--- src/rtl/pwm32_if.sv ---
// pwm32_if: connection between the APB PWM32 register block and the PWM core.
// Carries the prescaler/compare/enable fields and the core's status outputs.
// The master side (register block) drives configuration; the slave side (core)
// consumes it and drives pwm_out, period_tick and tmr_value.
interface pwm32_if #(
  parameter int CNT_W = 32
);
  logic [CNT_W-1:0] PRE;
  logic [CNT_W-1:0] TMRCMP1;
  logic [CNT_W-1:0] TMRCMP2;
  logic             TMREN;
  logic             pwm_out;
  logic             period_tick;
  logic [CNT_W-1:0] tmr_value;

  modport master (
    output PRE, TMRCMP1, TMRCMP2, TMREN,
    input  pwm_out, period_tick, tmr_value
  );

  modport slave (
    input  PRE, TMRCMP1, TMRCMP2, TMREN,
    output pwm_out, period_tick, tmr_value
  );
endinterface

--- src/rtl/pwm32_core.sv ---
// pwm32_core: prescaled 32-bit PWM generator.
// Period is TMRCMP1+1 timer ticks, high time is TMRCMP2 ticks, a timer tick
// happens every PRE+1 PCLK cycles. pwm_out and period_tick are registered.
// Build option PWM32_SHADOW_EN: compare values are shadowed and only updated
// while disabled or on a timer wrap, so mid-period writes never glitch the pin.
module pwm32_core #(
  parameter int CNT_W = 32
) (
  input  logic     PCLK,
  input  logic     PRESETn,
  pwm32_if.slave   bus
);

  localparam logic [CNT_W-1:0] CNT_ZERO = {CNT_W{1'b0}};
  localparam logic [CNT_W-1:0] CNT_ONE  = {{(CNT_W-1){1'b0}}, 1'b1};

  logic [CNT_W-1:0] pre_cnt_d, pre_cnt_q;
  logic [CNT_W-1:0] tmr_d, tmr_q;
  logic             pwm_d, pwm_q;
  logic             period_tick_d, period_tick_q;
  logic             tick_s;
  logic             wrap_s;
  logic [CNT_W-1:0] cmp1_s;
  logic [CNT_W-1:0] cmp2_s;

`ifdef PWM32_SHADOW_EN
  logic [CNT_W-1:0] cmp1_d, cmp1_q;
  logic [CNT_W-1:0] cmp2_d, cmp2_q;

  // Reload the compare shadows while idle or at a period boundary only.
  always_comb begin
    cmp1_d = cmp1_q;
    cmp2_d = cmp2_q;
    if (!bus.TMREN || wrap_s) begin
      cmp1_d = bus.TMRCMP1;
      cmp2_d = bus.TMRCMP2;
    end else begin
      cmp1_d = cmp1_q;
      cmp2_d = cmp2_q;
    end
  end

  // Shadow compare registers.
  always_ff @(posedge PCLK or negedge PRESETn) begin
    if (!PRESETn) begin
      cmp1_q <= CNT_ZERO;
      cmp2_q <= CNT_ZERO;
    end else begin
      cmp1_q <= cmp1_d;
      cmp2_q <= cmp2_d;
    end
  end

  assign cmp1_s = cmp1_q;
  assign cmp2_s = cmp2_q;
`else
  assign cmp1_s = bus.TMRCMP1;
  assign cmp2_s = bus.TMRCMP2;
`endif

  // Prescaler tick and timer wrap detection; >= so a lowered limit wraps at once.
  always_comb begin
    tick_s = bus.TMREN && (pre_cnt_q >= bus.PRE);
    wrap_s = tick_s && (tmr_q >= cmp1_s);
  end

  // Next-state for prescaler, timer, pin and period pulse; disable overrides all.
  always_comb begin
    pre_cnt_d     = CNT_ZERO;
    tmr_d         = CNT_ZERO;
    pwm_d         = 1'b0;
    period_tick_d = 1'b0;
    if (bus.TMREN) begin
      if (tick_s) begin
        pre_cnt_d = CNT_ZERO;
        if (wrap_s) begin
          tmr_d         = CNT_ZERO;
          period_tick_d = 1'b1;
        end else begin
          tmr_d         = tmr_q + CNT_ONE;
          period_tick_d = 1'b0;
        end
      end else begin
        pre_cnt_d     = pre_cnt_q + CNT_ONE;
        tmr_d         = tmr_q;
        period_tick_d = 1'b0;
      end
      pwm_d = (tmr_q < cmp2_s);
    end else begin
      pre_cnt_d     = CNT_ZERO;
      tmr_d         = CNT_ZERO;
      pwm_d         = 1'b0;
      period_tick_d = 1'b0;
    end
  end

  // Counter and output registers.
  always_ff @(posedge PCLK or negedge PRESETn) begin
    if (!PRESETn) begin
      pre_cnt_q     <= CNT_ZERO;
      tmr_q         <= CNT_ZERO;
      pwm_q         <= 1'b0;
      period_tick_q <= 1'b0;
    end else begin
      pre_cnt_q     <= pre_cnt_d;
      tmr_q         <= tmr_d;
      pwm_q         <= pwm_d;
      period_tick_q <= period_tick_d;
    end
  end

  assign bus.pwm_out     = pwm_q;
  assign bus.period_tick = period_tick_q;
  assign bus.tmr_value   = tmr_q;

endmodule

--- src/flat_wrapper.sv ---
// flat-port wrapper written by rule: the top's interface ports become plain ports
module pwm32_core_flat 
#(
  parameter int CNT_W = 32
)
  (PCLK, PRESETn, bus_PRE, bus_TMRCMP1, bus_TMRCMP2, bus_TMREN, bus_pwm_out, bus_period_tick, bus_tmr_value);
  pwm32_if #(.CNT_W(CNT_W)) bus_i ();
  input  logic PCLK;
  input  logic PRESETn;
  input wire logic [$bits(bus_i.PRE)-1:0] bus_PRE;
  input wire logic [$bits(bus_i.TMRCMP1)-1:0] bus_TMRCMP1;
  input wire logic [$bits(bus_i.TMRCMP2)-1:0] bus_TMRCMP2;
  input wire logic [$bits(bus_i.TMREN)-1:0] bus_TMREN;
  output wire logic [$bits(bus_i.pwm_out)-1:0] bus_pwm_out;
  output wire logic [$bits(bus_i.period_tick)-1:0] bus_period_tick;
  output wire logic [$bits(bus_i.tmr_value)-1:0] bus_tmr_value;
  assign bus_i.PRE = bus_PRE;
  assign bus_i.TMRCMP1 = bus_TMRCMP1;
  assign bus_i.TMRCMP2 = bus_TMRCMP2;
  assign bus_i.TMREN = bus_TMREN;
  assign bus_pwm_out = bus_i.pwm_out;
  assign bus_period_tick = bus_i.period_tick;
  assign bus_tmr_value = bus_i.tmr_value;
  pwm32_core #(.CNT_W(CNT_W)) u_core (.PCLK(PCLK), .PRESETn(PRESETn), .bus(bus_i));
endmodule
--- config.mk ---
export PLATFORM = ihp-sg13g2
export DESIGN_NAME = pwm32_core_flat
export DESIGN_NICKNAME = d
export VERILOG_FILES = /design/src/rtl/pwm32_if.sv /design/src/rtl/pwm32_core.sv /design/src/flat_wrapper.sv
export SDC_FILE = /design/constraint.sdc
export NUM_CORES = 1
export LEC_CHECK = 0
export ABC_AREA = 1
export CAP_MARGIN = 40
export CORE_MARGIN = 25
export CORE_UTILIZATION = 50
export DETAILED_ROUTE_END_ITERATION = 8
export DONT_BUFFER_PORTS = 1
export GPL_TIMING_DRIVEN = 0
export PLACE_DENSITY = 0.78
export SYNTH_ARGS = -nofsm -noshare
export SYNTH_HDL_FRONTEND = slang
export SYNTH_SLANG_ARGS = --single-unit
export TNS_END_PERCENT = 5
--- constraint.sdc ---
create_clock -name PCLK -period 4.8 [get_ports PCLK]
set_input_delay 0.96 -clock PCLK [delete_from_list [all_inputs] [get_ports PCLK]]
set_output_delay 0.96 -clock PCLK [all_outputs]
set_load 0.05 [all_outputs]
Word level (Yosys, flattened, before mapping)
Cells that the tools add are included.

storage, ports and cells
  flip-flop bits (word level) = 66
  output and inout port bits = 34
  logic and storage cells = 21

operators by class
  $add $sub $neg = 2
  order comparisons = 3
  equality and inequality tests = 1
  muxes and demuxes = 9
  reduce and logical (&&, ||, !) cells = 2

operator list
  operator                                                                 number
  32-bit 2-to-1 mux                                                        5
  32-bit by 1-bit adder with 32-bit output, second input constant          2
  32-bit >= comparator                                                     2
  32-bit less-than comparator                                              1
  1-bit 2-to-1 mux                                                         4
  1-bit logical AND                                                        2
  2-bit by 1-bit inequality test with 1-bit output, second input constant  1

Logic depth before layout (Yosys ltp)
Gate-level depths: netlist of the first run.

  depth after elaboration = 6
  gate-level depth with buffers = 25

Least setup slack after synthesis of the first run
No wires, ideal clock.

  path type = input to register
  start = input bus_PRE[0]
  end = register u_core.tmr_q[23] (netlist: u_core.bus.tmr_value[23])
  data arrival time = 2341 ps
  path slack = 2329 ps
  stages = 24
  path buffers = 2
  cell sequence = inv_1 o21ai_1 nand3_1 nand2_1 nand2_1 a22oi_1 o21ai_1 nand2_1 nand2_1 nand2b_1 nand2_1 nand2_1 nand2_1 nand2_1 nand2_1 nand2_1 nand2_1 nand2_1 nor2_1 nor2_1 buf_1 inv_1 buf_1 nor3_1

on the way
  cells in the longest elaborated chain, start to end = 6

RTL lines
  item                    RTL line            source
  start, declared         flat_wrapper.sv:10  input wire logic [$bits(bus_i.PRE)-1:0] bus_PRE;
  32-bit >= comparator *  pwm32_core.sv:63    tick_s = bus.TMREN && (pre_cnt_q >= bus.PRE);
  1-bit logical AND *     pwm32_core.sv:63
  1-bit logical AND       pwm32_core.sv:64    wrap_s = tick_s && (tmr_q >= cmp1_s);
  32-bit 2-to-1 mux       pwm32_core.sv:76    if (wrap_s) begin
  32-bit 2-to-1 mux       pwm32_core.sv:74    if (tick_s) begin
  32-bit 2-to-1 mux       pwm32_core.sv:73    if (bus.TMREN) begin
  end signal, assigned    pwm32_core.sv:106   tmr_q <= tmr_d;
  end, declared           pwm32_core.sv:18    logic [CNT_W-1:0] tmr_d, tmr_q;

Every way passes the cells marked *; elsewhere a longest branch is shown, timed or not. The select of a mux whose other input is x is not followed.
A chain may end at the register's enable or synchronous reset.

Final worst setup path of the first run
  start = input bus_PRE[0]
  end = register u_core.tmr_q[13] (netlist: u_core.bus.tmr_value[13])

Same word-level chain as after synthesis.

==> flow_metrics.py, run 1 <==
metrics = {
    "status": {
        "outcome": "complete, but fails checks",
        "violations": "fanout limit",
    },
    "routing": {
        "vias": 4676,
        "finalWirelength_mm": 19.6,
        "dr.first_iter.drc_count": 306,
        "routedWlPerCell_um": 25.8,
        "vias_per_cell": 6.14,
        "drcViolationCount": 0,
        "final_antenna_net_count": 0,
        "first_pass_iters": 6,
    },
    "final_layout": {
        "num_antenna_cells": 0,
        "final_cell_mix": "169 x inv_1, 126 x nor2_1, 82 x nand2_1, 66 x dfrbpq_1, 62 x nor3_1",
        "syn2layout_area_growth_pct": 6.28,
        "final_common_cell": "inv_1",
        "fin_nets": 848,
        "final_design_area_no_fill_um2": 9030,
        "layout-drive-gt1-share_pct": 3.55,
    },
    "logic_synthesis": {
        "syn_nets": 820,
        "synth_cell_types": 24,
        "yosys.area.top_type": "dfrbpq_1",
        "synth_area_leaders": "dfrbpq_1 38%, nor2_1 11%, inv_1 9.9%, nand2_1 7.0%, nor3_1 6.6%",
        "synth_seq_cells": 66,
        "syn_area_per_cell_um2": 11.8,
        "syn_inst": 721,
        "syn_area_um2": 8500,
        "seq_area_frac_synth_pct": 38.1,
        "yosys_warnings": 1,
        "synth_top_cell_area_share_pct": 38.1,
    },
    "die": {
        "rows": 34,
        "core-area_um2": 16700,
        "dieArea_um2": 32500,
        "die_w_um": 180,
        "die_h_um": 180,
        "initial_core_util_pct": 51.0,
        "taps": 0,
        "num_io_pins": 133,
    },
    "clock_tree": {
        "post-cts-setup-buffers": 0,
        "clock_path_buffers": 2,
        "ctsResizeCount": 0,
        "cts.sinks": 66,
        "ctsHoldBuffers": 0,
        "cts_inserted_buffers": 17,
        "clk_pin_slew_worst_paths_ns": 0.03,
        "cts-root-buf": "buf_4",
        "clk-insertion-delay-late_ns": 0.34,
        "htreeDepth": 4,
        "cts_tree": "done",
    },
    "sta": {
        "drv_fanout": 1,
        "final_hold_viol_count": 0,
        "layout_min_cycle_time_ns": 2.93,
        "rsz0062_at_grt": "false",
        "max_freq_mhz": 341,
        "relSlewSlack_pct": 85.5,
        "post-route-period-util_pct": 61.0,
        "fin_skew_ns": 0.00359,
        "tightest_slew_ns": 0.363,
        "setup_tns_ns": 0,
        "setup_viol": 0,
        "slew_violations": 0,
    },
    "pwr": {
        "total_power_w": 0.00123,
        "powerDensity_nw_per_um2": 136,
        "p_leak_nw": 498,
        "vdd_ir_drop_max_v": 0.00184,
    },
    "grt": {
        "grt_pass1_wl_mm": 30.8,
        "grt-ovfl-total": 0,
        "grt_usage_pct": 8.15,
        "antenna_found_initial": 0,
        "grt_pass1_vias": 4703,
        "grt_max_degree": 67,
    },
    "worst_setup_path": {
        "critPathMaxStageDelay_ns": 0.21,
        "critPathLaunchType": "input port",
        "path_class": "in -> reg",
        "critPathArrivalTime_ns": 3.12,
        "cp_common_cell": "nand2_1",
        "worst_ep_required_time_ns": 4.99,
        "crit_path_max_fanout": 8,
        "critPathSlowestCell": "buf_1",
        "worstSetupEndpointType": "register",
    },
    "place": {
        "io_buffers": 0,
        "dpl_cell_area_um2": 8560,
        "place.gp.congestion": 0.604,
        "place_hpwl_mm": 16.2,
    },
    "worst_hold_path": {
        "hp-class": "reg -> reg",
    },
    "job": {
        "cap_violations": 0,
    },
}
flip-flops by register name (all words and copies together), names as in the netlist:
name	flops
u_core.bus.period_tick	1
u_core.bus.pwm_out	1
u_core.bus.tmr_value	32
u_core.pre_cnt_q	32
Yosys cell counts:
master,instances
a21o_1,4
a21oi_1,24
a221oi_1,3
a22oi_1,45
and2_1,6
and3_1,6
and4_1,2
buf_1,12
buf_2,1
dfrbpq_1,66
inv_1,155
nand2_1,82
nand2_2,1
nand2b_1,16
nand3_1,19
nand3b_1,6
nand4_1,15
nor2_1,126
nor2b_1,18
nor3_1,62
nor3_2,8
nor4_1,12
o21ai_1,31
xnor2_1,1
logic make-up (layout without fill, tap and decap cells):
group	count (synthesis)	in the layout	synth area share (%)
buffers and inverters	168	208	11.1
DFF	66	66	38.1
AOI/OAI and AO/OA	107	107	12.7
xor gates and xnor gates	1	1	0.171
and+or+nand+nor	379	379	38.0
metrics by stage:
| step | setup slack [ns] | utilization [%] | hold slack (ns) | instances |
|---|---|---|---|---|
| final | 1.87 | 54.2 | 0.316 | 761 |
| after global routing | 1.60 | 54.2 | 0.342 | 761 |
| after CTS | 1.85 | 54.2 | 0.320 | 761 |
| after detailed placement | 1.52 | 51.4 | 0.311 | 730 |
| after global placement | 1.75 | 51.0 | 0.294 | 721 |
| after floorplan | 2.33 | - | 0.274 | 721 |
report_power, final:
group	internal, W	switching (W)
logic	0.0000183	0.0000291
registers	0.000748	0.00000675
clock network	0.000260	0.000168
total	0.00103	0.000204
area by class of cell:
type	instances	area [µm²]
inverter	155	844
sequential	66	3230
fill	1013	7630
multi-input combinational	487	4320
clock inverter	14	76.2
buffer	13	96.2
clock buffer	17	392
timing repair buffer	9	65.3
critical path: cells and delay by family:
family / cells / cell delay [ns]
compound gates: 3 / 0.31
buf+inv: 6 / 0.80
simple gates: 17 / 1.05
per-layer routing:
layer	up-vias	wire, µm	global-route usage [%]
Metal1	2461	-	-
Metal2	2107	10300	20.1
Metal3	108	8850	13.2
Metal4	0	448	0.108
Metal5	-	0	0
final timing paths:
check | start | end | slack [ns] | cells after the start
setup / recovery | bus_PRE[0] | u_core.bus.tmr_value[13] | 1.87 | 26
hold reg to reg | u_core.pre_cnt_q[31] | u_core.pre_cnt_q[31] | 0.32 | 2
max in group asynchronous | PRESETn | u_core.pre_cnt_q[30] | 4.02 | 0
hold / removal | u_core.pre_cnt_q[31] | u_core.pre_cnt_q[31] | 0.32 | 2
min in group asynchronous | PRESETn | u_core.bus.pwm_out | 0.73 | 0
setup reg to reg | u_core.bus.tmr_value[5] | u_core.bus.tmr_value[31] | 2.05 | 18
No activity file was read; power rests on OpenSTA's default activity.
==> run 2: changes to the inputs <==
Clock period 4.8 ns to 2.82 ns, I/O delays scaled along.
==> run 2 against run 1 <==
- global-route usage did not move
- design area rose by 1.6%
- the run still ends with fanout limit unresolved
- register-to-register slack got worse by 1.8 ns
- via count increased by 2.7%
- largest power group unchanged
- sequential share of layout area shrank 0.37 points
- critical path depth shrank 7
- core utilization grew 0.87 points
- flip-flop and latch count stayed put
- die area did not move
==> flow_metrics.py, run 2 (synthesis gave the netlist of run 1 again) <==
metrics = {
    "worst_setup_path": {
        "critPathSlowestCell": "dfrbpq_2",
        "path_class": "reg -> reg",
        "crit_family": "simple AND/OR/NAND/NOR gates",
        "critPathLaunchType": "register",
        "worstSetupEndpointType": "register",
        "cp_num_buf_inv": 4,
        "worst_ep_required_time_ns": 3.03,
        "crit_path_max_fanout": 7,
        "crit_chain": "buf_4, inv_1, nor4_1, nand3_1, nor2_1, nand3_1, nor2_2, nand2_1, nor2_1, nand2_1, nor2_2, nand4_1, nor3_2, nand4_1, buf_2, nor3_2, buf_1, nand4_1, a21oi_1",
        "critPathArrivalTime_ns": 2.82,
        "critPathMaxStageDelay_ns": 0.27,
        "cp_common_cell": "nand4_1",
    },
    "die": {
        "taps": 0,
        "die_h_um": 180,
        "die_w_um": 180,
        "rows": 34,
        "core-area_um2": 16700,
        "initial_core_util_pct": 51.0,
        "dieArea_um2": 32500,
        "num_io_pins": 133,
    },
    "pwr": {
        "total_power_w": 0.00209,
        "powerDensity_nw_per_um2": 228,
        "p_leak_nw": 489,
        "vdd_ir_drop_max_v": 0.00337,
    },
    "routing": {
        "vias_per_cell": 6.21,
        "routedWlPerCell_um": 25.7,
        "dr.first_iter.drc_count": 347,
        "finalWirelength_mm": 19.9,
        "first_pass_iters": 4,
        "final_antenna_net_count": 0,
        "drcViolationCount": 0,
        "vias": 4803,
    },
    "clock_tree": {
        "clock_path_buffers": 2,
        "clk_pin_slew_worst_paths_ns": 0.03,
        "cts_inserted_buffers": 17,
        "cts_tree": "done",
        "cts.sinks": 66,
        "ctsHoldBuffers": 0,
        "cts-root-buf": "buf_4",
        "clk-insertion-delay-late_ns": 0.34,
        "htreeDepth": 4,
    },
    "place": {
        "dp.cells": 730,
        "io_buffers": 0,
        "place_hpwl_mm": 16.2,
        "place.gp.congestion": 0.604,
    },
    "sta": {
        "post-route-period-util_pct": 92.8,
        "relSlewSlack_pct": 85.4,
        "drv_fanout": 1,
        "rsz0062_at_grt": "true",
        "setup_viol": 0,
        "setup_tns_ns": 0,
        "slew_violations": 0,
        "fin_skew_ns": 0.00447,
        "tightest_slew_ns": 0.367,
        "max_freq_mhz": 382,
        "layout_min_cycle_time_ns": 2.62,
        "final_hold_viol_count": 0,
    },
    "grt": {
        "grt_pass1_vias": 4703,
        "grt-ovfl-total": 0,
        "grt_pass1_wl_mm": 30.8,
        "grt_max_degree": 67,
        "antenna_found_initial": 0,
        "grt_usage_pct": 8.15,
    },
    "status": {
        "outcome": "complete, but fails checks",
        "violations": "fanout limit",
    },
    "final_layout": {
        "stdcell_count": 774,
        "syn2layout_area_growth_pct": 7.99,
        "final_cell_mix": "169 x inv_1, 124 x nor2_1, 81 x nand2_1, 61 x nor3_1, 56 x dfrbpq_1",
        "num_antenna_cells": 0,
        "final_common_cell": "inv_1",
        "fin_nets": 861,
        "utilization_pct": 55.1,
        "fillCellCount": 1012,
        "layout-drive-gt1-share_pct": 5.94,
    },
    "worst_hold_path": {
        "hp-class": "reg -> reg",
    },
    "job": {
        "cap_violations": 0,
    },
}
[run 2: cell types whose count changed in the layout (fill, tap and decap cells not counted), sizes merged]
cell,before,now
buf,39,52
[run 2: worst register-to-register path, stage by stage, from the launching register on]
cell and delay [ns]:
dfrbpq_2 0.27, buf_4 0.15, inv_1 0.04, nor4_1 0.16, nand3_1 0.16, nor2_1 0.08
nand3_1 0.11, nor2_2 0.08, nand2_1 0.07, nor2_1 0.09, nand2_1 0.10, nor2_2 0.09
nand4_1 0.20, nor3_2 0.17, nand4_1 0.11, buf_2 0.12, nor3_2 0.15, buf_1 0.11
nand4_1 0.13, a21oi_1 0.11
[run 2: through the flow]
stage	setup slack, ns	hold WS [ns]	cell area, µm²
2_1_floorplan	0.569	0.274	8500
3_3_place_gp	0.167	0.294	8500
3_5_place_dp	-0.0601	0.311	8560
4_1_cts	0.0493	0.320	9030
5_1_grt	-0.0769	0.342	9170
6_report	0.203	0.316	9170
[run 2: final timing paths]
check,from,to,slack [ns],cells past startpoint
max,u_core.bus.tmr_value[6],u_core.bus.tmr_value[29],0.20,19
min,u_core.pre_cnt_q[31],u_core.pre_cnt_q[31],0.32,2
max reg2reg,u_core.bus.tmr_value[6],u_core.bus.tmr_value[29],0.20,19
min reg2reg,u_core.pre_cnt_q[31],u_core.pre_cnt_q[31],0.32,2
max in group asynchronous,PRESETn,u_core.pre_cnt_q[30],2.44,0
min in group asynchronous,PRESETn,u_core.bus.pwm_out,0.33,0
[run 2: cell type report]
class / instances / area [µm²] / share of cell area, %
Buffer: 13 / 102 / 1.11
Inverter: 155 / 844 / 9.20
Clock buffer: 17 / 392 / 4.27
Multi-Input combinational cell: 487 / 4340 / 47.3
Timing Repair Buffer: 22 / 169 / 1.84
Clock inverter: 14 / 76.2 / 0.831
Sequential cell: 66 / 3250 / 35.4
[run 2: layer usage]
metal / share of wire [%] / track usage [%] / vias up / wire, µm
Metal5: 0.025 / 0 / - / 5
Metal4: 3.0 / 0.108 / 2 / 604
Metal3: 45 / 13.2 / 133 / 8930
Metal2: 52 / 20.1 / 2180 / 10300
Metal1: - / - / 2488 / -
[run 2: power by group]
part / internal, W / switching [W]
logic: 0.0000313 / 0.0000498
clock network: 0.000442 / 0.000286
registers: 0.00127 / 0.0000115
[run 2: what timing repair did]
action | in CTS | in global routing
setup endpoints to repair | 0 | 27
gates resized for setup | 0 | 16
setup buffers | 0 | 13
